Note: the PDK is modified. The flow below ran on IHP SG13G2 with a modified .lib file, in which the cells' delays, pin capacitances and power were randomly rescaled. The results are therefore not those of the original IHP SG13G2. The other PDK files (.lef, .gds, wire RC) are unchanged.

[config.mk]
export PLATFORM = ihp-sg13g2
export DESIGN_NAME = sevenseg_scanner
export DESIGN_NICKNAME = d
export VERILOG_FILES = /design/src/rtl/sevenseg_pkg.sv /design/src/rtl/sevenseg_encoder.sv /design/src/rtl/sevenseg_scanner.sv
export SDC_FILE = /design/constraint.sdc
export NUM_CORES = 1
export LEC_CHECK = 0
export BUFFER_PORTS_ARGS = -buffer_cell sg13g2_buf_2
export CAP_MARGIN = 10
export CORE_AREA = 18 18 221 164
export DETAILED_ROUTE_END_ITERATION = 7
export DIE_AREA = 0 0 239 182
export LIB_FILES = /design/modified/sg13g2_stdcell_typ_1p20V_25C.lib
export PLACE_DENSITY = 0.59
export SLEW_MARGIN = 0
export SYNTH_ARGS = -nofsm -noshare
export SYNTH_HDL_FRONTEND = slang
export SYNTH_SLANG_ARGS = --single-unit
[constraint.sdc]
create_clock -name clk -period 1.9 [get_ports clk]
set_input_delay 0.095 -clock clk [delete_from_list [all_inputs] [get_ports clk]]
set_output_delay 0.095 -clock clk [all_outputs]
set_load 0.05 [all_outputs]
[src/rtl/sevenseg_pkg.sv]
// Shared glyph table and nibble-to-segment encoding for the seven-segment scanner.
// Segment order is {g,f,e,d,c,b,a}, active-low.
package sevenseg_pkg;

  localparam logic [6:0] SEG_BLANK = 7'h7F;
  localparam logic [6:0] SEG_0 = 7'b1000000;
  localparam logic [6:0] SEG_1 = 7'b1111001;
  localparam logic [6:0] SEG_2 = 7'b0100100;
  localparam logic [6:0] SEG_3 = 7'b0110000;
  localparam logic [6:0] SEG_4 = 7'b0011001;
  localparam logic [6:0] SEG_5 = 7'b0010010;
  localparam logic [6:0] SEG_6 = 7'b0000010;
  localparam logic [6:0] SEG_7 = 7'b1111000;
  localparam logic [6:0] SEG_8 = 7'b0000000;
  localparam logic [6:0] SEG_9 = 7'b0010000;
  localparam logic [6:0] SEG_A = 7'b0001000;
  localparam logic [6:0] SEG_B = 7'b0000011;
  localparam logic [6:0] SEG_C = 7'b1000110;
  localparam logic [6:0] SEG_D = 7'b0100001;
  localparam logic [6:0] SEG_E = 7'b0000110;
  localparam logic [6:0] SEG_F = 7'b0001110;

  // Values 10..15 only render as letters when hex_mode is set.
  function automatic logic [6:0] encode(input logic [3:0] nibble, input logic hex_mode);
    logic [6:0] g;
    g = SEG_BLANK;
    case (nibble)
      4'd0:  g = SEG_0;
      4'd1:  g = SEG_1;
      4'd2:  g = SEG_2;
      4'd3:  g = SEG_3;
      4'd4:  g = SEG_4;
      4'd5:  g = SEG_5;
      4'd6:  g = SEG_6;
      4'd7:  g = SEG_7;
      4'd8:  g = SEG_8;
      4'd9:  g = SEG_9;
      4'd10: g = hex_mode ? SEG_A : SEG_BLANK;
      4'd11: g = hex_mode ? SEG_B : SEG_BLANK;
      4'd12: g = hex_mode ? SEG_C : SEG_BLANK;
      4'd13: g = hex_mode ? SEG_D : SEG_BLANK;
      4'd14: g = hex_mode ? SEG_E : SEG_BLANK;
      4'd15: g = hex_mode ? SEG_F : SEG_BLANK;
      default: g = SEG_BLANK;
    endcase
    return g;
  endfunction

endpackage

[src/rtl/sevenseg_encoder.sv]
// Combinational glyph encoder for the currently scanned digit, with a forced-blank override.
module sevenseg_encoder
  import sevenseg_pkg::*;
(
  input  logic [3:0] nibble,
  input  logic       hex_mode,
  input  logic       blank,
  output logic [6:0] seg
);

  always_comb begin
    seg = blank ? SEG_BLANK : encode(nibble, hex_mode);
  end

endmodule

[src/rtl/sevenseg_scanner.sv]
// Time-multiplexed N-digit seven-segment driver: prescaled scan, frame-synchronous latching,
// leading-zero blanking, blink and PWM brightness, all outputs registered.
module sevenseg_scanner
  import sevenseg_pkg::*;
#(
  parameter int NUM_DIGITS   = 4,
  parameter int SCAN_DIV     = 25000,
  parameter int BLINK_FRAMES = 250
) (
  input  logic                    clk,
  input  logic                    rst,
  input  logic                    load,
  input  logic [4*NUM_DIGITS-1:0] digits_in,
  input  logic [NUM_DIGITS-1:0]   dp_in,
  input  logic [NUM_DIGITS-1:0]   blink_mask,
  input  logic                    blank_lz,
  input  logic                    hex_mode,
  input  logic [2:0]              brightness,
  output logic [NUM_DIGITS-1:0]   an,
  output logic [6:0]              seg,
  output logic                    dp,
  output logic                    frame_tick
);

  localparam int PW = (SCAN_DIV > 1) ? $clog2(SCAN_DIV) : 1;
  localparam int IW = (NUM_DIGITS > 1) ? $clog2(NUM_DIGITS) : 1;
  localparam int FW = (BLINK_FRAMES > 1) ? $clog2(BLINK_FRAMES) : 1;

  logic [PW-1:0] pcnt;
  logic [IW-1:0] idx;
  logic [FW-1:0] fcnt;
  logic          blink_phase;
  logic          wrap_q;
  logic          slot_end;
  logic          frame_wrap;

  logic [4*NUM_DIGITS-1:0] pd_digits, sh_digits;
  logic [NUM_DIGITS-1:0]   pd_dp, sh_dp;
  logic [NUM_DIGITS-1:0]   pd_blink, sh_blink;
  logic                    pd_blz, sh_blz;
  logic                    pd_hex, sh_hex;
  logic [2:0]              pd_bright, sh_bright;

  assign slot_end   = (pcnt == PW'(SCAN_DIV - 1));
  assign frame_wrap = slot_end && (idx == IW'(NUM_DIGITS - 1));

  // load is a strobe with no back-pressure: it is accepted on any cycle rst is low, and
  // a load on the frame-wrap cycle bypasses pending straight into shadow.
  always_ff @(posedge clk) begin
    if (rst) begin
      pcnt        <= '0;
      idx         <= '0;
      fcnt        <= '0;
      blink_phase <= 1'b0;
      wrap_q      <= 1'b0;
      pd_digits   <= '0;
      pd_dp       <= '0;
      pd_blink    <= '0;
      pd_blz      <= 1'b0;
      pd_hex      <= 1'b0;
      pd_bright   <= '0;
      sh_digits   <= '0;
      sh_dp       <= '0;
      sh_blink    <= '0;
      sh_blz      <= 1'b0;
      sh_hex      <= 1'b0;
      sh_bright   <= '0;
    end else begin
      pcnt   <= slot_end ? '0 : pcnt + 1'b1;
      wrap_q <= frame_wrap;
      if (slot_end) begin
        idx <= frame_wrap ? '0 : idx + 1'b1;
      end
      if (frame_wrap) begin
        if (fcnt == FW'(BLINK_FRAMES - 1)) begin
          fcnt        <= '0;
          blink_phase <= ~blink_phase;
        end else begin
          fcnt <= fcnt + 1'b1;
        end
      end
      if (load) begin
        pd_digits <= digits_in;
        pd_dp     <= dp_in;
        pd_blink  <= blink_mask;
        pd_blz    <= blank_lz;
        pd_hex    <= hex_mode;
        pd_bright <= brightness;
      end
      if (frame_wrap) begin
        sh_digits <= load ? digits_in  : pd_digits;
        sh_dp     <= load ? dp_in      : pd_dp;
        sh_blink  <= load ? blink_mask : pd_blink;
        sh_blz    <= load ? blank_lz   : pd_blz;
        sh_hex    <= load ? hex_mode   : pd_hex;
        sh_bright <= load ? brightness : pd_bright;
      end
    end
  end

  // lz_vec[k] is set when digit k and every digit above it hold zero; digit 0 is never blanked.
  logic [NUM_DIGITS-1:0] lz_vec;
  logic                  zero_run;

  always_comb begin
    lz_vec   = '0;
    zero_run = 1'b1;
    for (int k = NUM_DIGITS - 1; k >= 1; k--) begin
      zero_run  = zero_run && (sh_digits[4*k +: 4] == 4'd0);
      lz_vec[k] = zero_run;
    end
  end

  logic [3:0]            cur_nibble;
  logic                  lz_blank;
  logic                  blink_off;
  logic [31:0]           thr;
  logic                  pwm_on;
  logic [NUM_DIGITS-1:0] an_next;
  logic [6:0]            seg_next;
  logic                  dp_next;

  always_comb begin
    cur_nibble = sh_digits[32'(idx) * 4 +: 4];
    lz_blank   = sh_blz && lz_vec[idx];
    blink_off  = blink_phase && sh_blink[idx];
    thr        = ((32'(sh_bright) + 32'd1) * 32'(SCAN_DIV)) >> 3;
    pwm_on     = (32'(pcnt) < thr);
    an_next    = pwm_on ? ~(NUM_DIGITS'(1) << idx) : '1;
    dp_next    = ~(sh_dp[idx] && !blink_off);
  end

  sevenseg_encoder u_encoder (
    .nibble   (cur_nibble),
    .hex_mode (sh_hex),
    .blank    (lz_blank || blink_off),
    .seg      (seg_next)
  );

  always_ff @(posedge clk) begin
    if (rst) begin
      an         <= '1;
      seg        <= SEG_BLANK;
      dp         <= 1'b1;
      frame_tick <= 1'b0;
    end else begin
      an         <= an_next;
      seg        <= seg_next;
      dp         <= dp_next;
      frame_tick <= wrap_q;
    end
  end

endmodule
[ihp-sg13g2_excerpts/config.mk]
# Some lines of ihp-sg13g2/config.mk
# The design's config.mk overrides what is set with ?=.
export DONT_USE_CELLS += \
sg13g2_lgcp_1 \
sg13g2_sighold \
sg13g2_slgcp_1 \
sg13g2_dfrbp_2
export CORE_MARGIN ?= 17.5
export PLACE_DENSITY ?= 0.65
export MIN_ROUTING_LAYER    ?= Metal2
export MAX_ROUTING_LAYER    ?= Metal5
[ihp-sg13g2_excerpts/tech.lef]
# Some lines of ihp-sg13g2/lef/sg13g2_tech.lef
LAYER Metal1
  TYPE ROUTING ;
  DIRECTION HORIZONTAL ;
  PITCH 0.42 ;
  WIDTH 0.16 ;
END Metal1
LAYER Metal2
  TYPE ROUTING ;
  DIRECTION VERTICAL ;
  PITCH 0.48 ;
  WIDTH 0.20 ;
END Metal2
LAYER Metal3
  TYPE ROUTING ;
  DIRECTION HORIZONTAL ;
  PITCH 0.42 ;
  WIDTH 0.20 ;
END Metal3
LAYER Metal4
  TYPE ROUTING ;
  DIRECTION VERTICAL ;
  PITCH 0.48 ;
  WIDTH 0.20 ;
END Metal4
LAYER Metal5
  TYPE ROUTING ;
  DIRECTION HORIZONTAL ;
  PITCH 0.42 ;
  WIDTH 0.20 ;
END Metal5
# Some lines of ihp-sg13g2/lef/sg13g2_stdcell.lef
SITE CoreSite
  CLASS CORE ;
  SIZE 0.48 BY 3.78 ;
END CoreSite
[ihp-sg13g2_excerpts/setRC.tcl]
# Some lines of ihp-sg13g2/setRC.tcl
# kohm/um and pF/um, for estimates until the routed wires are extracted.
set_layer_rc -layer Metal2 -resistance 2.53519E-03 -capacitance 1.69121E-04
set_layer_rc -layer Metal3 -resistance 1.54329E-03 -capacitance 1.82832E-04
set_layer_rc -layer Metal4 -resistance 6.31424E-04 -capacitance 1.66454E-04
set_layer_rc -layer Metal5 -resistance 6.84051E-04 -capacitance 8.57431E-05
set_wire_rc -signal -resistance 2.07259E-03 -capacitance 1.73072E-04
set_wire_rc -clock -resistance 2.48603E-03 -capacitance 1.44812E-04
[ihp-sg13g2_excerpts/modified/cells.lib]
/* modified .lib: these are not the original PDK's values */
/* An excerpt, not the whole library; the values are the modified ones that the flow read. Cells:
   for some kinds of gate, the type with the most instances after synthesis (run 1). Some cells of
   the worst setup path after layout (run 1) are included. Some of that path's arcs have their delay
   table, with only the index points near the path's slews and loads. Further tables are examples,
   with their first few index points only. Other cells, attributes and tables are omitted. */
/* /design/modified/sg13g2_stdcell_typ_1p20V_25C.lib (modified) */
library (sg13g2_stdcell_typ_1p20V_25C) {
  delay_model : table_lookup;
  capacitive_load_unit (1,pf);
  leakage_power_unit : "1pW";
  time_unit : "1ns";
  voltage_unit : "1V";
  nom_voltage : 1.2;
  power_lut_template (POWER_7x7ds1) {
    variable_1 : input_transition_time;
    variable_2 : total_output_net_capacitance;
  }
  lu_table_template (TIMING_DELAY_7x7ds1) {
    variable_1 : input_net_transition;
    variable_2 : total_output_net_capacitance;
  }
  power_lut_template (passive_POWER_7x1ds1) {
    variable_1 : input_transition_time;
  }
  cell (sg13g2_a21oi_1) {
    area : 9.072;
    cell_leakage_power : 137.372;
    pin (Y) {
      direction : "output";
      function : "!((A1*A2)+B1)";
      max_capacitance : 0.3;
    }
    pin (A1) {
      direction : "input";
      capacitance : 0.00412907;
    }
    pin (A2) {
      direction : "input";
      capacitance : 0.0041778;
    }
    pin (B1) {
      direction : "input";
      capacitance : 0.00394326;
    }
  }
  cell (sg13g2_a21oi_2) {
    area : 14.5152;
    pin (Y) {
      direction : "output";
      function : "!((A1*A2)+B1)";
      max_capacitance : 0.6;
      timing () {
        related_pin : "A1";
        timing_sense : negative_unate;
        timing_type : combinational;
        cell_rise (TIMING_DELAY_7x7ds1) {
          index_1 ("0.0186, 0.0966");
          index_2 ("0.001, 0.0468");
          values ( \
            "0.0452506, 0.189231", \
            "0.0713358, 0.223547" \
          );
        }
      }
    }
    pin (A1) {
      direction : "input";
      capacitance : 0.00796386;
    }
    pin (A2) {
      direction : "input";
      capacitance : 0.00832998;
    }
    pin (B1) {
      direction : "input";
      capacitance : 0.00772695;
    }
  }
  cell (sg13g2_and2_1) {
    area : 9.072;
    cell_leakage_power : 169.26;
    pin (X) {
      direction : "output";
      function : "(A*B)";
      max_capacitance : 0.3;
      timing () {
        related_pin : "A";
        timing_sense : positive_unate;
        timing_type : combinational;
        cell_rise (TIMING_DELAY_7x7ds1) {
          index_1 ("0.0186, 0.0966");
          index_2 ("0.001, 0.0234, 0.039");
          values ( \
            "0.0643086, 0.13103, 0.173421", \
            "0.0955326, 0.163198, 0.205516" \
          );
        }
      }
    }
    pin (A) {
      direction : "input";
      capacitance : 0.00261884;
    }
    pin (B) {
      direction : "input";
      capacitance : 0.0026122;
    }
  }
  cell (sg13g2_buf_1) {
    area : 7.2576;
    cell_leakage_power : 151.134;
    pin (X) {
      direction : "output";
      function : "A";
      max_capacitance : 0.3;
    }
    pin (A) {
      direction : "input";
      capacitance : 0.00323665;
    }
  }
  cell (sg13g2_buf_8) {
    area : 23.5872;
    pin (X) {
      direction : "output";
      function : "A";
      max_capacitance : 2.4;
      timing () {
        related_pin : "A";
        timing_sense : positive_unate;
        timing_type : combinational;
        cell_fall (TIMING_DELAY_7x7ds1) {
          index_1 ("0.0186, 0.0966, 0.174");
          index_2 ("0.001, 0.1872");
          values ( \
            "0.0989741, 0.201877", \
            "0.157311, 0.262113", \
            "0.196151, 0.304351" \
          );
        }
      }
    }
    pin (A) {
      direction : "input";
      capacitance : 0.0122491;
    }
  }
  cell (sg13g2_dfrbpq_1) {
    area : 48.9888;
    cell_leakage_power : 954.665;
    pin (Q) {
      direction : "output";
      function : "IQ";
      max_capacitance : 0.3;
    }
    pin (CLK) {
      direction : "input";
      capacitance : 0.00390525;
      internal_power () {
        rise_power (passive_POWER_7x1ds1) {
          index_1 ("0.0186, 0.0966");
          values ( \
            "0.0162388, 0.0156709" \
          );
        }
      }
    }
    pin (D) {
      direction : "input";
      capacitance : 0.00200166;
    }
    pin (RESET_B) {
      direction : "input";
      capacitance : 0.00717219;
    }
    ff (IQ,IQN) {
      clear : "RESET_B'";
      clocked_on : "CLK";
      next_state : "D";
    }
  }
  cell (sg13g2_dfrbpq_2) {
    area : 50.8032;
    pin (Q) {
      direction : "output";
      function : "IQ";
      max_capacitance : 0.6;
      timing () {
        related_pin : "CLK";
        timing_sense : non_unate;
        timing_type : rising_edge;
        cell_fall (TIMING_DELAY_7x7ds1) {
          index_1 ("0.0186, 0.0966");
          index_2 ("0.001, 0.0468, 0.078");
          values ( \
            "0.196819, 0.270419, 0.311789", \
            "0.24116, 0.314675, 0.35609" \
          );
        }
      }
    }
    pin (CLK) {
      direction : "input";
      capacitance : 0.00391847;
    }
    pin (D) {
      direction : "input";
      capacitance : 0.00200682;
    }
    pin (RESET_B) {
      direction : "input";
      capacitance : 0.00723432;
    }
    ff (IQ,IQN) {
      clear : "RESET_B'";
      clocked_on : "CLK";
      next_state : "D";
    }
  }
  cell (sg13g2_inv_1) {
    area : 5.4432;
    cell_leakage_power : 102.065;
    pin (Y) {
      direction : "output";
      function : "!(A)";
      max_capacitance : 0.3;
      timing () {
        related_pin : "A";
        timing_sense : negative_unate;
        timing_type : combinational;
        cell_rise (TIMING_DELAY_7x7ds1) {
          index_1 ("0.0186, 0.0966, 0.174");
          index_2 ("0.001, 0.0234, 0.039");
          values ( \
            "0.0238551, 0.0984804, 0.148639", \
            "0.0462067, 0.14776, 0.199917", \
            "0.0573728, 0.186795, 0.245035" \
          );
        }
      }
    }
    pin (A) {
      direction : "input";
      capacitance : 0.00421515;
    }
  }
  cell (sg13g2_mux2_1) {
    area : 18.144;
    cell_leakage_power : 312.851;
    pin (X) {
      direction : "output";
      function : "(!S*A0)+(S*A1)";
      max_capacitance : 0.3;
      timing () {
        related_pin : "A0";
        timing_sense : positive_unate;
        timing_type : combinational;
        cell_rise (TIMING_DELAY_7x7ds1) {
          index_1 ("0.0186, 0.0966");
          index_2 ("0.001, 0.0234, 0.039");
          values ( \
            "0.0847611, 0.160528, 0.208152", \
            "0.122863, 0.198986, 0.246714" \
          );
        }
      }
      internal_power () {
        related_pin : "S";
        rise_power (POWER_7x7ds1) {
          index_1 ("0.0186, 0.0966");
          index_2 ("0.001, 0.0234");
          values ( \
            "0.0112552, 0.0117271", \
            "0.0111419, 0.0115899" \
          );
        }
      }
    }
    pin (A0) {
      direction : "input";
      capacitance : 0.00333666;
    }
    pin (A1) {
      direction : "input";
      capacitance : 0.00346153;
    }
    pin (S) {
      direction : "input";
      capacitance : 0.00606037;
    }
  }
  cell (sg13g2_nand2_1) {
    area : 7.2576;
    cell_leakage_power : 129.993;
    pin (Y) {
      direction : "output";
      function : "!(A*B)";
      max_capacitance : 0.3;
    }
    pin (A) {
      direction : "input";
      capacitance : 0.00297251;
    }
    pin (B) {
      direction : "input";
      capacitance : 0.00306746;
    }
  }
  cell (sg13g2_nand2b_1) {
    area : 9.072;
    pin (Y) {
      direction : "output";
      function : "!(!A_N*B)";
      max_capacitance : 0.3;
      timing () {
        related_pin : "B";
        timing_sense : negative_unate;
        timing_type : combinational;
        cell_fall (TIMING_DELAY_7x7ds1) {
          index_1 ("0.0966, 0.174, 0.3294");
          index_2 ("0.001, 0.0234, 0.039");
          values ( \
            "0.0697328, 0.191481, 0.265446", \
            "0.0859855, 0.226667, 0.304317", \
            "0.107169, 0.284738, 0.371903" \
          );
        }
      }
    }
    pin (A_N) {
      direction : "input";
      capacitance : 0.00230945;
    }
    pin (B) {
      direction : "input";
      capacitance : 0.00311613;
    }
  }
  cell (sg13g2_nor2_1) {
    area : 7.2576;
    cell_leakage_power : 125.214;
    pin (Y) {
      direction : "output";
      function : "!(A+B)";
      max_capacitance : 0.3;
      timing () {
        related_pin : "A";
        timing_sense : negative_unate;
        timing_type : combinational;
        cell_rise (TIMING_DELAY_7x7ds1) {
          index_1 ("0.0186, 0.0966");
          index_2 ("0.001, 0.0234, 0.039");
          values ( \
            "0.0687946, 0.283584, 0.430821", \
            "0.107601, 0.334626, 0.482358" \
          );
        }
      }
      internal_power () {
        related_pin : "B";
        rise_power (POWER_7x7ds1) {
          index_1 ("0.0186, 0.0966, 0.174");
          index_2 ("0.001, 0.0234");
          values ( \
            "0.00266232, 0.00316028", \
            "0.00256289, 0.00285839", \
            "0.00274655, 0.00283202" \
          );
        }
      }
    }
    pin (A) {
      direction : "input";
      capacitance : 0.00364882;
    }
    pin (B) {
      direction : "input";
      capacitance : 0.00350287;
    }
  }
  cell (sg13g2_o21ai_1) {
    area : 9.072;
    cell_leakage_power : 277.342;
    pin (Y) {
      direction : "output";
      function : "!((A1+A2)*B1)";
      max_capacitance : 0.3;
      timing () {
        related_pin : "A1";
        timing_sense : negative_unate;
        timing_type : combinational;
        cell_fall (TIMING_DELAY_7x7ds1) {
          index_1 ("0.0186, 0.0966, 0.174");
          index_2 ("0.001, 0.0234");
          values ( \
            "0.0709043, 0.216318", \
            "0.112015, 0.270129", \
            "0.137526, 0.315636" \
          );
        }
      }
    }
    pin (A1) {
      direction : "input";
      capacitance : 0.00488875;
    }
    pin (A2) {
      direction : "input";
      capacitance : 0.00484387;
    }
    pin (B1) {
      direction : "input";
      capacitance : 0.00465396;
    }
  }
  cell (sg13g2_or2_1) {
    area : 9.072;
    cell_leakage_power : 283.791;
    pin (X) {
      direction : "output";
      function : "(A+B)";
      max_capacitance : 0.3;
      timing () {
        related_pin : "A";
        timing_sense : positive_unate;
        timing_type : combinational;
        cell_rise (TIMING_DELAY_7x7ds1) {
          index_1 ("0.0186, 0.0966");
          index_2 ("0.001, 0.0234");
          values ( \
            "0.064258, 0.139469", \
            "0.106625, 0.182432" \
          );
        }
      }
    }
    pin (A) {
      direction : "input";
      capacitance : 0.00316;
    }
    pin (B) {
      direction : "input";
      capacitance : 0.00294031;
    }
  }
  cell (sg13g2_tiehi) {
    area : 7.2576;
    cell_leakage_power : 111.487;
    pin (L_HI) {
      direction : "output";
      function : "1";
    }
  }
  cell (sg13g2_xnor2_1) {
    area : 14.5152;
    cell_leakage_power : 399.272;
    pin (Y) {
      direction : "output";
      function : "!(A^B)";
      max_capacitance : 0.3;
      timing () {
        related_pin : "A";
        timing_sense : non_unate;
        timing_type : combinational;
        cell_rise (TIMING_DELAY_7x7ds1) {
          index_1 ("0.0186, 0.0966");
          index_2 ("0.001, 0.0234, 0.039");
          values ( \
            "0.0473246, 0.162181, 0.240422", \
            "0.0712859, 0.190167, 0.268725" \
          );
        }
      }
    }
    pin (A) {
      direction : "input";
      capacitance : 0.00584666;
    }
    pin (B) {
      direction : "input";
      capacitance : 0.00529184;
    }
  }
}
The following results are with the modified .lib, not the original.
; Yosys cells after proc, flatten, opt, wreduce, memory -nomap -nowiden
; Cells that the tools add are included.
[word_totals]
reg_bits = 98
latchBits = 0
mem_bits_rw = 0
rom_bits = 0
in_bits = 32
mem_count = 0
[op_classes]
add_sub_neg = 4
mul = 1
div_mod_pow = 0
order_cmp = 2
eq_ne = 18
n_shift = 2
n_mux = 21
n_bitwise = 4
reduce_logical = 16
[ops]
columns = cell, n
row1 = $pmux 7 s16, 1
row2 = $mux 7, 5
row3 = $eq 4x4->1 const B, 8
row4 = $eq 4x3->1 const B, 4
row5 = $logic_not 4->1, 4
row6 = $lt 15x16->1, 1
row7 = $mul 4x12->16 const B, 1
row8 = $mux 16, 1
row9 = $shiftx 16x5->4, 1
row10 = $add 15x1->15 const B, 1
row11 = $eq 15x15->1 const B, 1
row12 = $add 8x1->8 const B, 1
row13 = $eq 4x2->1 const B, 2
row14 = $eq 8x8->1 const B, 1
row15 = $mux 4, 2
row16 = $mux 8, 1
row17 = $bmux 1 s2, 3
row18 = $logic_and 1x1->1, 6
row19 = $mux 6, 1
row20 = $reduce_or 2->1, 3
row21 = $mux 1, 5
row22 = $add 3x1->4 const B, 1
row23 = $eq 4x1->1 const B, 1
row24 = $not 4->4, 1
row25 = other kinds (10), 12

; Depth between registers and ports, before layout
; Gate-level depths: netlist (run 1).
[logic_depth]
depth_word = 8
ltp_mapped = 9
ltp_nobuf = 6

; Modules after synthesis
; From an unflattened synthesis (run 1), not the netlist that was laid out.
[hier_totals]
cells_unflattened = 577
area_unflattened_um2 = 9394.7
[modules_own_cells]
columns = mod, instances, cells_per_inst, area_per_inst_um2
row1 = sevenseg_scanner, 1, 530, 8943.0
row2 = sevenseg_encoder, 1, 47, 451.7

; Least setup slack after synthesis (run 1)
; Ideal clock, no wire load.
[synth_path]
path_kind = register to register
from = register pcnt[0]
to = register fcnt[7]
setup_time_ns = 0.146
arrival_ns = 1.813
slack_ns = -0.059
path_stages_with_launch = 8
path_cell_list = dfrbpq_1 buf_8 nand3_1 or4_1 nor4_2 nand3_1 nor2_2 mux2_1
[synth_via]
elab_chain_cells = 2
[synth_rtl]
columns = element, line_no
row1 = "start, declared", sevenseg_scanner.sv:29  ; logic [PW-1:0] pcnt;
row2 = "start signal, assigned", sevenseg_scanner.sv:69  ; pcnt <= slot_end ? '0 : pcnt + 1'b1;
row3 = $eq 15x15->1, sevenseg_scanner.sv:44  ; assign slot_end = (pcnt == PW'(SCAN_DIV - 1));
row4 = $logic_and 1x1->1, sevenseg_scanner.sv:45  ; assign frame_wrap = slot_end && (idx == IW'(NUM_DIGITS - 1));
row5 = "end signal, assigned", sevenseg_scanner.sv:79  ; fcnt <= fcnt + 1'b1;
row6 = "end, declared", sevenseg_scanner.sv:31  ; logic [FW-1:0] fcnt;
; No other way between the ends.
; A chain may end at the register's enable or synchronous reset.

; Worst setup path in the final report (run 1)
[layout_path]
from = register sh_bright[0]
to = register an[2]
[layout_via]
elab_chain_cells = 5
[layout_rtl]
columns = element, line_no
row1 = "start, declared", sevenseg_scanner.sv:42  ; logic [2:0] pd_bright, sh_bright;
row2 = "start signal, assigned", sevenseg_scanner.sv:96  ; sh_bright <= load ? brightness : pd_bright;
row3 = $add 3x1->4, sevenseg_scanner.sv:127  ; thr = ((32'(sh_bright) + 32'd1) * 32'(SCAN_DIV)) >> 3;
row4 = $mul 4x12->16, sevenseg_scanner.sv:127
row5 = $lt 15x16->1, sevenseg_scanner.sv:128  ; pwm_on = (32'(pcnt) < thr);
row6 = $not 1->1 (no source line), -
row7 = $reduce_or 2->1 (no source line), -
row8 = "end signal, assigned", sevenseg_scanner.sv:147  ; an <= an_next;
row9 = "end, declared", sevenseg_scanner.sv:19  ; output logic [NUM_DIGITS-1:0] an,
; No other way between the ends.

; The excerpt's cells in the synthesized netlist (run 1)
[synth_cell_usage]
columns = lib_cell, n, area_um2
row1 = dfrbpq_1, 98, 4800.9
row2 = nor2_1, 92, 667.7
row3 = a21oi_1, 37, 335.7
row4 = nand2_1, 26, 188.7
row5 = inv_1, 24, 130.6
row6 = o21ai_1, 23, 208.7
row7 = buf_1, 23, 166.9
row8 = mux2_1, 21, 381.0
row9 = xnor2_1, 17, 246.8
row10 = nand2b_1, 10, 90.7
row11 = and2_1, 6, 54.4
row12 = or2_1, 4, 36.3
row13 = buf_8, 2, 47.2
row14 = tiehi, 1, 7.3
row15 = other types (19), 150, 1763.4
row16 = total, 534, 9126.2

; Worst setup path after layout (run 1), arc by arc
; With extracted wires. A load is pins plus wire; the timer also models wire resistance, so a delay can differ from the table's value at that load.
[layout_launch]
path_kind = register to register
launch_clk_at_ns = 0.6053
[layout_arcs]
columns = lib_cell, pins, edge_in_out, wire_delay_in_ns, input_slew_ns, fanout, output_load_pF, arc_delay_ns
row1 = dfrbpq_2, CLK to Q, rise to fall, 0.0000, 0.0629, 5, 0.0446, 0.2918
row2 = buf_8, A to X, fall to fall, 0.0003, 0.0956, 6, 0.0324, 0.1740
row3 = o21ai_1, A2 to Y, fall to rise, 0.0006, 0.0460, 1, 0.0079, 0.1804
row4 = nand2b_1, B to Y, rise to fall, 0.0001, 0.1730, 1, 0.0092, 0.1369
row5 = a21oi_2, A1 to Y, fall to rise, 0.0001, 0.0915, 2, 0.0192, 0.1299
row6 = o21ai_1, A1 to Y, rise to fall, 0.0003, 0.1234, 1, 0.0081, 0.1729
row7 = o21ai_1, A2 to Y, fall to rise, 0.0001, 0.1251, 4, 0.0211, 0.3785
row8 = nand4_1, C to Y, rise to fall, 0.0003, 0.3685, 1, 0.0099, 0.2729
[layout_path_end]
arrival_ns = 2.3445
required_time_ns = 2.3092
slack_ns = -0.0353

The following results are with the modified .lib, not the original.
==> results of run 1 <==
layer usage:
| layer | wire [um] | GRT usage, % | part of all wire, % |
|---|---|---|---|
| Metal2 | 9030 | 12.9 | 53 |
| Metal3 | 7630 | 8.68 | 45 |
| Metal4 | 310 | 0.0503 | 1.8 |
| Metal5 | 0 | 0 | 0 |
Yosys cell counts, drive strengths merged:
master and n:
dfrbpq 98, nor2 93, nor2b 39, buf 38, a21oi 37, nand2 26
inv 24, nor3 24, o21ai 23, mux2 21, xnor2 17, a21o 11
nand2b 10, nand4 10, xor2 10, a221oi 8, nand3 8, nor4 7
and2 6, mux4 6, a22oi 5, or2 4, and3 3, nand3b 2
and4 1, or3 1, or4 1, tiehi 1
how the worst min path moves through the flow:
stage	startpoint	endpoint	depth (start not counted)	slack [ns]
after global placement	sh_blink[0]	sh_blink[0]	2	0.34
after global routing	rst	dp	4	0.04
final	rst	dp	4	-0.008
after floorplan	blink_mask[0]	pd_blink[0]	2	0.30
after detailed placement	wrap_q	frame_tick	1	0.35
after CTS	rst	dp	4	0.02
worst register-to-register path, stage by stage (launching register included):
cell,delay [ns]
dfrbpq_2,0.29
buf_8,0.17
o21ai_1,0.18
nand2b_1,0.14
a21oi_2,0.13
o21ai_1,0.17
o21ai_1,0.38
nand4_1,0.27
placed cells by master, fill, tap and decap left out, types with 3 or more instances in the layout:
master         instances
a21o_1                11
a21oi_1               35
a221oi_1               8
a22oi_1                5
and2_1                 5
and3_1                 3
buf_1                 56
buf_16                17
buf_2                 64
buf_8                 21
dfrbpq_1              89
dfrbpq_2               9
dlygate4sd3_1         31
inv_1                 38
mux2_1                21
mux4_1                 6
nand2_1               25
nand2b_1               9
nand3_1                8
nand4_1               10
nor2_1                53
nor2_2                40
nor2b_1               38
nor3_1                 7
nor3_2                17
nor4_1                 5
o21ai_1               23
or2_1                  3
tiehi                 98
xnor2_1               17
xor2_1                10
stage by stage:
step | util (%) | TNS, ns | std cells | hold WS, ns
floorplan | - | -0.0552 | 631 | 0.302
global placement | 36.7 | -1.22 | 722 | 0.340
detailed placement | 36.7 | -3.59 | 723 | 0.350
CTS | 41.7 | -0.0212 | 789 | 0.0174
global route | 43.6 | -2.63 | 798 | 0.0423
finish | 43.6 | -0.0353 | 798 | -0.00781
layout make-up:
class / instances / area share [%]
clock buffer: 17 / 5.91
clock inverter: 14 / 0.601
inverter: 24 / 1.03
multi-input combinational: 373 / 32.8
sequential: 98 / 38.0
tie: 98 / 5.61
timing repair buffer: 174 / 16.1
repair_timing:
item | in CTS | in global routing
hold buffers | 31 | 0
gates resized for setup | 20 | 92
setup buffers | 5 | 10
hold endpoints to repair | 55 | 0
pin swaps | 15 | 36
endpoints found under the setup margin | 43 | 43
sequential cells by signal, summed over array words and instances, names as in the netlist, 2 cells and up:
register,cells
an,4
seg,7
sh_digits,16
sh_dp,4
fcnt,8
pd_dp,4
pcnt,15
idx,2
pd_bright,3
sh_bright,3
sh_blink,4
pd_digits,16
pd_blink,4
kinds of logic (layout without fill, tap and decap cells):
logic type      after synthesis  after routing  share of synthesized area, %
compound gates               84             84                          9.36
xor+xnor                     27             27                          4.29
buf+inv                      62            229                          5.13
flops                        98             98                          52.6
mux                          27             27                          6.68
other cells                   1             98                        0.0795
simple gates                235            235                          21.8
where the power goes:
part / switching [mW] / total, mW / internal (mW)
logic: 0.136 / 0.270 / 0.134
clock network: 0.839 / 2.24 / 1.39
registers: 0.00948 / 4.12 / 4.11
==> out/summary.txt, run 1 <==
Synth top area share: 52.6%
Synth Instances: 534
Crit path to: an[2]
Number of global-route vias before repair: 4,450
Slowest cell on crit path: o21ai_1
Reg2reg start: sh_bright[0]
Synth warn: 1
Routed Antenna Nets: 0
IO buf count: 44
Yosys top cell by area: dfrbpq_1
Final GP Congestion: 0.471
Worst Clk Skew: 0.00815 ns
GRT Total Usage: 5.29%
Maximum vdd drop: 7250 uV
Num CTS Buffers: 17
Skew-Pair Late Insertion Delay: 0.61 ns
Largest net degree at the start of global routing: 17
Mean Syn Cell Area: 17.1 sq um
Site Rows: 38
Overflow after GRT: 0
Critical Path Max Stage Delay: 0.38 ns
R2r setup slk: -0.04 ns
Clk root buf: buf_8
MaxCap Viol Count: 0
PwrDens: 523 nW/um^2
WHS: -0.00781 ns
Average wire per standard cell: 21.3 um
Ports: 45
Cell variety after synth: 33
Initial core utilization: 31.4%
F_max: 0.517 GHz
Number of vias per cell: 5.29
Failing checks: hold timing, fanout limit, setup timing
DRC errors left: 0
Crit path required time: 2.31 ns
Max-fanout violation count: 1
Area of the core: 29,100 sq um
Endpoints failing hold: 1
Relative slew margins: 84.2%
Area after DPL: 10,700 sq um
Sink Count: 98
Diodes inserted: 0
# fillers: 1,753
Synth top area cells: dfrbpq_1 53%, nor2_1 7.3%, mux2_1 4.2%
Nets: 818
Tapcell Cnt: 0
Clock Path Buffers: 2
Sequential fraction of the synthesis area: 52.6%
Register area: 4820 sq um
Worst Max-Slew Pin Slew: 0.396 ns
Worst Setup SP: sh_bright[0]
Worst Path Class, Setup: reg2reg
Worst Path Buf+Inv: 1
Clock slew at reported path FFs: 0.06 ns
Crit-path cells: buf_8 -> o21ai_1 -> nand2b_1 -> a21oi_2 -> o21ai_1 -> o21ai_1 -> nand4_1
Reg2Reg Depth: 7
Hold Path Class: in2reg
Final Worst Setup Slack: -0.0353 ns
Final non-filler cell area: 12,700 sq um
Initial antenna violation count: 0
Tot Pwr: 6.63 mW
Crit end category: flop
Cell repeated most along the worst path: o21ai_1
Final setup violation count: 1
Die ar.: 43,500 sq um
Multi-input gate area: 4150 sq um
Post-Syn Area: 9130 sq um
Status: finished with violations
Worst reg2reg path endpoint: an[2]
CTS tree: done
Final min period: 1.94 ns
Drt initial violations: 262
LEAKAGE: 2070 nW
Yosys reg bits: 98
Family with the most delay on the worst path: compound AO/OA/AOI/OAI gates
Die H: 182 um
Final Max Tran Viols: 0
Setup WS pre-CTS: -0.202 ns
Number of stages on the worst setup path: 7
Crit-path max FO: 6
Area grow syn2layout: 38.9%
RSZ-0062 raised after global routing: true
Pre-antenna DRT Iters: 4
Tcrit/Tclk final: 102%
Via count: 4,220
Die Wd: 239 um
Crit path launch type: flop
Worst EP arrival: 2.34 ns
First-pass GRT wire length: 27.2 mm
Share of layout cells above drive strength 1: 22.4%
H-tree Lvls: 4
Routed WL: 17.0 mm
DPL Wire Length: 12.8 mm
Note: power is estimated with default switching activity, not from simulation.
==> run 2, diff against run 1 <==
Settings changed: ABC_AREA set to 1, CORE_AREA 18 18 221 164 to 18 18 221 163, DIE_AREA 0 0 239 182 to 0 0 239 181.
The following results are with the modified .lib, not the original.
==> out/summary.txt, run 2 <==
Share of layout cells above drive strength 1: 17.3% (-5.1 points)
Sequential fraction of the synthesis area: 52.9% (+0.30 points)
Drt initial violations: 124 (-53%)
Tot Pwr: 6.63 mW (about the same)
Synth warn: 1 (unchanged)
Final GP Congestion: 0.469 (-0.42%)
Most frequent cell after synthesis: dfrbpq_1
Sink Count: 98 (unchanged)
Final min period: 1.97 ns (+0.0377 ns)
Status: finished with violations
Final Max Tran Viols: 0 (unchanged)
Post-synth top flop: dfrbpq_1
Initial core utilization: 31.2% (-0.17 points)
Failing checks: fanout limit, setup timing
Synth Instances: 561 (+5.1%)
Compound-Gate Fraction of Synth Area: 10.9% (+1.6 points)
Reg2Reg Depth: 11 (+4)
Nets: 850 (+3.9%)
Die Wd: 239 um (unchanged)
IO buf count: 44 (unchanged)
RSZ-0062 raised after global routing: true
Crit path launch type: flop
First-pass GRT wire length: 27.0 mm (-0.64%)
Area grow syn2layout: 34.9%
DR WL Metal3: 8.25 mm (+8.1%)
Largest net degree at the start of global routing: 17 (unchanged)
Worst reg2reg path endpoint: fcnt[2]
Reg2reg start: pcnt[13]
PwrDens: 542 nW/um^2 (+3.6%)
DPL Wire Length: 12.7 mm (-0.33%)
Metal4 routed WL: 240 um (-23%)
Worst Path Class, Setup: reg2reg
Number of vias per cell: 5.08 (-3.9%)
Simple-gate share of the synthesized area: 20.2% (-1.7 points)
Synth top area share: 52.9% (+0.30 points)
R2r setup slk: -0.07 ns (-0.04 ns)
Top cells by count, synth: 98 x dfrbpq_1, 80 x nand2_1, 77 x inv_1
Post-Syn Area: 9080 sq um (-0.56%)
WHS: 0.0787 ns (+0.0865 ns)
Num CTS Buffers: 17 (unchanged)
Die ar.: 43,300 sq um (-0.55%)
Tcrit/Tclk final: 104% (+2.0 points)
Skew-Pair Late Insertion Delay: 0.60 ns (about the same)
Maximum vdd drop: 14,500 uV (+100%)
F_max: 0.507 GHz (-1.9%)
Biggest regs: pd_digits x16, sh_digits x16, pcnt x15
Crit path required time: 2.36 ns (+0.05 ns)
Crit path to: fcnt[2]
Yosys top cell by area: dfrbpq_1
Initial antenna violation count: 0 (unchanged)
# fillers: 1,829 (+4.3%)
Crit-path max FO: 6 (unchanged)
Area of the core: 29,100 sq um (unchanged)
Site Rows: 38 (unchanged)
Final Worst Setup Slack: -0.0730 ns (-0.0377 ns)
Pre-antenna DRT Iters: 4 (unchanged)
Mean Syn Cell Area: 16.2 sq um (-5.3%)
MaxCap Viol Count: 0 (unchanged)
Diodes inserted: 0 (unchanged)
Non-Filler Instances: 830 (+4.0%)
Via count: 4,219 (-0.024%)
Placed insts: 748 (+3.5%)
Crit end category: flop
H-tree Lvls: 4 (unchanged)
Commonest non-fill, non-tap cells in the layout: 98 x tiehi, 91 x dfrbpq_1, 82 x inv_1
LEAKAGE: 2090 nW (+0.97%)
Number of global-route vias before repair: 4,578 (+2.9%)
Overflow after GRT: 0 (unchanged)
Routed Antenna Nets: 0 (unchanged)
Tapcell Cnt: 0 (unchanged)
Endpoints failing hold: 0 (-1)
Worst Setup SP: pcnt[13]
Ports: 45 (unchanged)
Routed WL: 16.7 mm (-1.7%)
Clock Path Buffers: 2 (unchanged)
Clk root buf: buf_8
Worst Max-Slew Pin Slew: 0.410 ns (+0.0134 ns)
GRT Total Usage: 5.25% (-0.038 points)
Most common cell after layout, fill and taps aside: tiehi
Yosys reg bits: 98 (unchanged)
Worst EP arrival: 2.43 ns (+0.09 ns)
Relative slew margins: 83.7% (-0.53 points)
Hold Path Class: in2reg
Die H: 181 um (-0.55%)
CTS tree: done
DRC errors left: 0 (unchanged)
Wl on Metal2: 8.21 mm (-9.2%)
Largest family of logic cells by synthesized area: simple AND/OR/NAND/NOR gates
Final setup violation count: 22 (+21)
Synth top area cells: dfrbpq_1 53%, nand2_1 6.4%, mux2_1 5.8%
Multiplexer share of the synthesized area: 5.80% (-0.88 points)
Worst Clk Skew: 0.00798 ns (-0.000172 ns)
Post-synthesis xor/xnor area fraction: 1.44% (-2.9 points)
Cell variety after synth: 33 (unchanged)
Clock slew at reported path FFs: 0.07 ns (about the same)
Average wire per standard cell: 20.1 um (-5.5%)
Max-fanout violation count: 1 (unchanged)
[run 2: stage by stage]
step           setup slack [ns]  setup TNS [ns]  util [%]  cell area [sq um]
2_1_floorplan             0.197               0         -               9780
3_3_place_gp            -0.0310          -0.239      36.1              10500
3_5_place_dp            -0.0953           -1.55      36.1              10500
4_1_cts                 -0.0630          -0.599      41.4              12000
5_1_grt                  -0.205           -6.60      42.1              12200
6_report                -0.0730          -0.670      42.1              12200
[run 2: area by class of cell]
class                   instances  area [sq um]  share of cell area, %
repair buffers                163          1820                   14.8
multi-input cells             351          3550                   29.0
clock buffers                  17           749                   6.12
flip-flops and latches         98          4810                   39.3
clock inverters                14          76.2                  0.622
inverters                      89           530                   4.33
tie cells                      98           711                   5.81
[run 2: worst min-delay path by stage]
stage	startpoint	cells after the start	slack [ns]	to
3_3_place_gp	wrap_q	1	0.31	frame_tick
4_1_cts	load	4	0.05	sh_digits[13]
5_1_grt	load	4	0.09	sh_digits[13]
3_5_place_dp	wrap_q	1	0.31	frame_tick
6_report	load	4	0.08	sh_digits[13]
2_1_floorplan	wrap_q	1	0.28	frame_tick
[run 2: what timing repair did]
action | 4_1_cts | 5_1_grt
endpoints found under the setup margin | 44 | 63
setup buffers | 10 | 9
pin swaps | 11 | 17
endpoints found under the hold margin | 64 | 0
hold buffers | 33 | 0
gates resized for setup | 14 | 31
[run 2: kinds of logic after synthesis]
logic type,after synthesis
compound gates,102
other cells,1
flops,98
xor+xnor,9
simple gates,211
mux,29
buf+inv,111
[run 2: metal layers]
metal | vias up | track usage, % | part of all wire (%)
Metal3 | 61 | 9.66 | 49
Metal2 | 1800 | 11.5 | 49
Metal5 | - | 0 | 0
Metal1 | 2358 | - | -
Metal4 | 0 | 0 | 1.4
[run 2: worst max-delay path, cell delays in order (launching register included)]
cell and delay [ns]:
dfrbpq_1 0.25, inv_2 0.06, nor2_2 0.12, nand4_1 0.16, nor4_2 0.37, nand2_2 0.20, buf_8 0.21, buf_1 0.14
inv_2 0.07, nand3_1 0.08, nand2b_1 0.06, and3_1 0.10
[run 2: where the power goes]
part	internal, mW	total (mW)	switching (mW)
clock network	1.39	2.24	0.848
registers	4.11	4.12	0.00853
logic	0.135	0.270	0.135
==> run 3, diff against run 2 <==
Settings changed: CELL_PAD_IN_SITES_DETAIL_PLACEMENT set to 0, CELL_PAD_IN_SITES_GLOBAL_PLACEMENT set to 1, CORE_AREA 18 18 221 163 to 20 20 223 165, DIE_AREA 0 0 239 181 to 0 0 243 185, PLACE_DENSITY 0.59 to 0.69.
The following results are with the modified .lib, not the original.
==> out/summary.txt, run 3 (same netlist as run 2, synthesis figures left out) <==
Psw: 0.983 mW (-0.83%)
Hold Path Class: in2reg
Num CTS Buffers: 17 (unchanged)
GR peak layer: Metal2
Endpoints failing hold: 0 (unchanged)
Relative slew margins: 81.8% (-1.9 points)
Die ar.: 45,000 sq um (+3.9%)
DPL Wire Length: 13.1 mm (+3.1%)
R2r setup slk: -0.009 ns (+0.06 ns)
Worst Clk Skew: 0.00816 ns (+0.000178 ns)
Worst reg2reg path endpoint: blink_phase
Final non-filler cell area: 12,100 sq um (-1.2%)
Clock slew at reported path FFs: 0.06 ns (about the same)
Routed WL: 17.1 mm (+2.6%)
GR Util Metal4: 0% (unchanged)
Worst Max-Slew Pin Slew: 0.457 ns (+0.0478 ns)
Combinational power share: 4.0% (about the same)
Final GP Congestion: 0.493 (+5.0%)
Most common cell after layout, fill and taps aside: tiehi
TNS Setup: -0.00894 ns (+0.661 ns)
Tcrit/Tclk final: 100% (-3.4 points)
Setup WS pre-CTS: -0.0589 ns (+0.0364 ns)
WHS Path Cells: 4 (unchanged)
Area after DPL: 10,400 sq um (-1.4%)
Die Wd: 243 um (+1.7%)
# fillers: 1,739 (-4.9%)
IO buf count: 44 (unchanged)
Drt initial violations: 110 (-11%)
Worst EP arrival: 2.35 ns (-0.08 ns)
H-tree Lvls: 4 (unchanged)
Tapcell Cnt: 0 (unchanged)
Crit-path max FO: 7 (+1)
Pre-antenna DRT Iters: 4 (unchanged)
Share of layout cells above drive strength 1: 18.0% (+0.67 points)
Largest net degree at the start of global routing: 17 (unchanged)
Cell repeated most along the worst path: nand2_2
Sequential share of power: 62.3% (+0.2 points)
Clk root buf: buf_8
Routed Antenna Nets: 0 (unchanged)
Sink Count: 98 (unchanged)
Hold_sp: load
Clock share of power: 33.7% (about the same)
Worst Path Class, Setup: reg2reg
Final Worst Setup Slack: -0.00874 ns (+0.0643 ns)
Failing checks: fanout limit, setup timing
Crit path required time: 2.34 ns (-0.02 ns)
Commonest non-fill, non-tap cells in the layout: 98 x tiehi, 90 x dfrbpq_1, 84 x inv_1
Nets: 836 (-1.6%)
Skew-Pair Late Insertion Delay: 0.60 ns (about the same)
Max-fanout violation count: 1 (unchanged)
Clock Path Buffers: 2 (unchanged)
GR Layer Usage Metal2: 11.2% (-0.36 points)
Slowest cell on crit path: nor4_2
Critical Path Max Stage Delay: 0.37 ns (about the same)
Overflow after GRT: 0 (unchanged)
Site Rows: 37 (-2.6%)
Register area: 4820 sq um (about the same)
Initial core utilization: 32.0% (+0.84 points)
Average wire per standard cell: 21.0 um (+4.4%)
PwrDens: 547 nW/um^2 (+1.0%)
Via count: 4,228 (+0.21%)
Area grow syn2layout: 33.2%
WHS: 0.0198 ns (-0.0589 ns)
LEAKAGE: 2030 nW (-3.0%)
RSZ-0062 raised after global routing: true
Area of the core: 28,300 sq um (-2.6%)
Crit path launch type: flop
CTS tree: done
DRC errors left: 0 (unchanged)
Hold path endpoint: pd_digits[15]
Final setup violation count: 2 (-91%)
F_max: 0.524 GHz (+3.4%)
Metal3 Usage GRT: 9.60% (-0.062 points)
Ports: 45 (unchanged)
Crit-path cells: nand2_2 -> nor2_2 -> nand2_2 -> buf_1 -> nor4_2 -> nand2_2 -> inv_4 -> nand2b_1 -> xor2_1 -> nor2_2
Status: finished with violations
GRT Total Usage: 5.16% (-0.096 points)
Final min period: 1.91 ns (-0.0643 ns)
Number of global-route vias before repair: 4,478 (-2.2%)
Number of vias per cell: 5.18 (+1.9%)
Final Max Tran Viols: 0 (unchanged)
Switching Share: 14.9% (-0.093 points)
Diodes inserted: 0 (unchanged)
Multi-input gate area: 3570 sq um (+0.72%)
Tot Pwr: 6.62 mW (-0.21%)
P_int: 5.63 mW (-0.11%)
Crit end category: flop
Initial antenna violation count: 0 (unchanged)
Biggest regs: pd_digits x16, sh_digits x16, pcnt x15
Die H: 185 um (+2.2%)
Maximum vdd drop: 7710 uV (-47%)
Reg2Reg Depth: 10 (-1)
First-pass GRT wire length: 27.0 mm (unchanged)
Reg2reg start: pcnt[0]
MaxCap Viol Count: 0 (unchanged)
[run 3: worst max path at each step]
stage,start,end,slack [ns],cells after the start
5_1_grt,pcnt[1],blink_phase,-0.16,10
2_1_floorplan,pcnt[8],sh_digits[5],0.20,9
3_3_place_gp,pcnt[1],sh_blink[2],0.04,9
6_report,pcnt[0],blink_phase,-0.009,10
3_5_place_dp,idx[1],seg[4],-0.06,11
4_1_cts,idx[1],seg[4],0.003,11
[run 3: layer usage]
metal	wire length (um)	share of wire [%]	vias up
Metal5	7	0.041	-
Metal4	145	0.85	2
Metal3	8550	50	49
Metal2	8440	49	1858
Metal1	-	-	2319
[run 3: cell type report]
type	count	area share (%)
Timing Repair Buffer	149	13.5
Sequential cell	98	39.8
Clock buffer	17	6.20
Multi-Input combinational cell	351	29.5
Clock inverter	14	0.630
Tie cell	98	5.88
Inverter	89	4.38
[run 3: power by group through the flow]
stage | registers [mW] | clock network (mW) | logic, mW
final | 4.12 | 2.23 | 0.264
after global routing | 4.12 | 2.37 | 0.292
after CTS | 4.12 | 2.29 | 0.261
after detailed placement | 4.20 | 0 | 0.218
after global placement | 4.20 | 0 | 0.215
after floorplan | 4.21 | 0 | 0.141
[run 3: through the flow]
| stage | utilization [%] | instances |
|---|---|---|
| after floorplan | - | 658 |
| after global placement | 36.6 | 734 |
| after detailed placement | 36.6 | 734 |
| after CTS | 41.4 | 798 |
| after global routing | 42.7 | 816 |
| final | 42.7 | 816 |
[run 3: timing repair]
action	4_1_cts	5_1_grt
hold buffers	31	0
endpoints found under the hold margin	63	0
cloned	0	0
pin swaps	2	30
resized for setup	4	48
setup buffers	2	18
setup endpoints to repair	26	62
[run 3: worst max-delay path: cells and delay by family (launching register included)]
family | cells | cell delay (ns)
flops | 1 | 0.25
buf+inv | 2 | 0.25
simple gates | 7 | 1.14
xor+xnor | 1 | 0.11
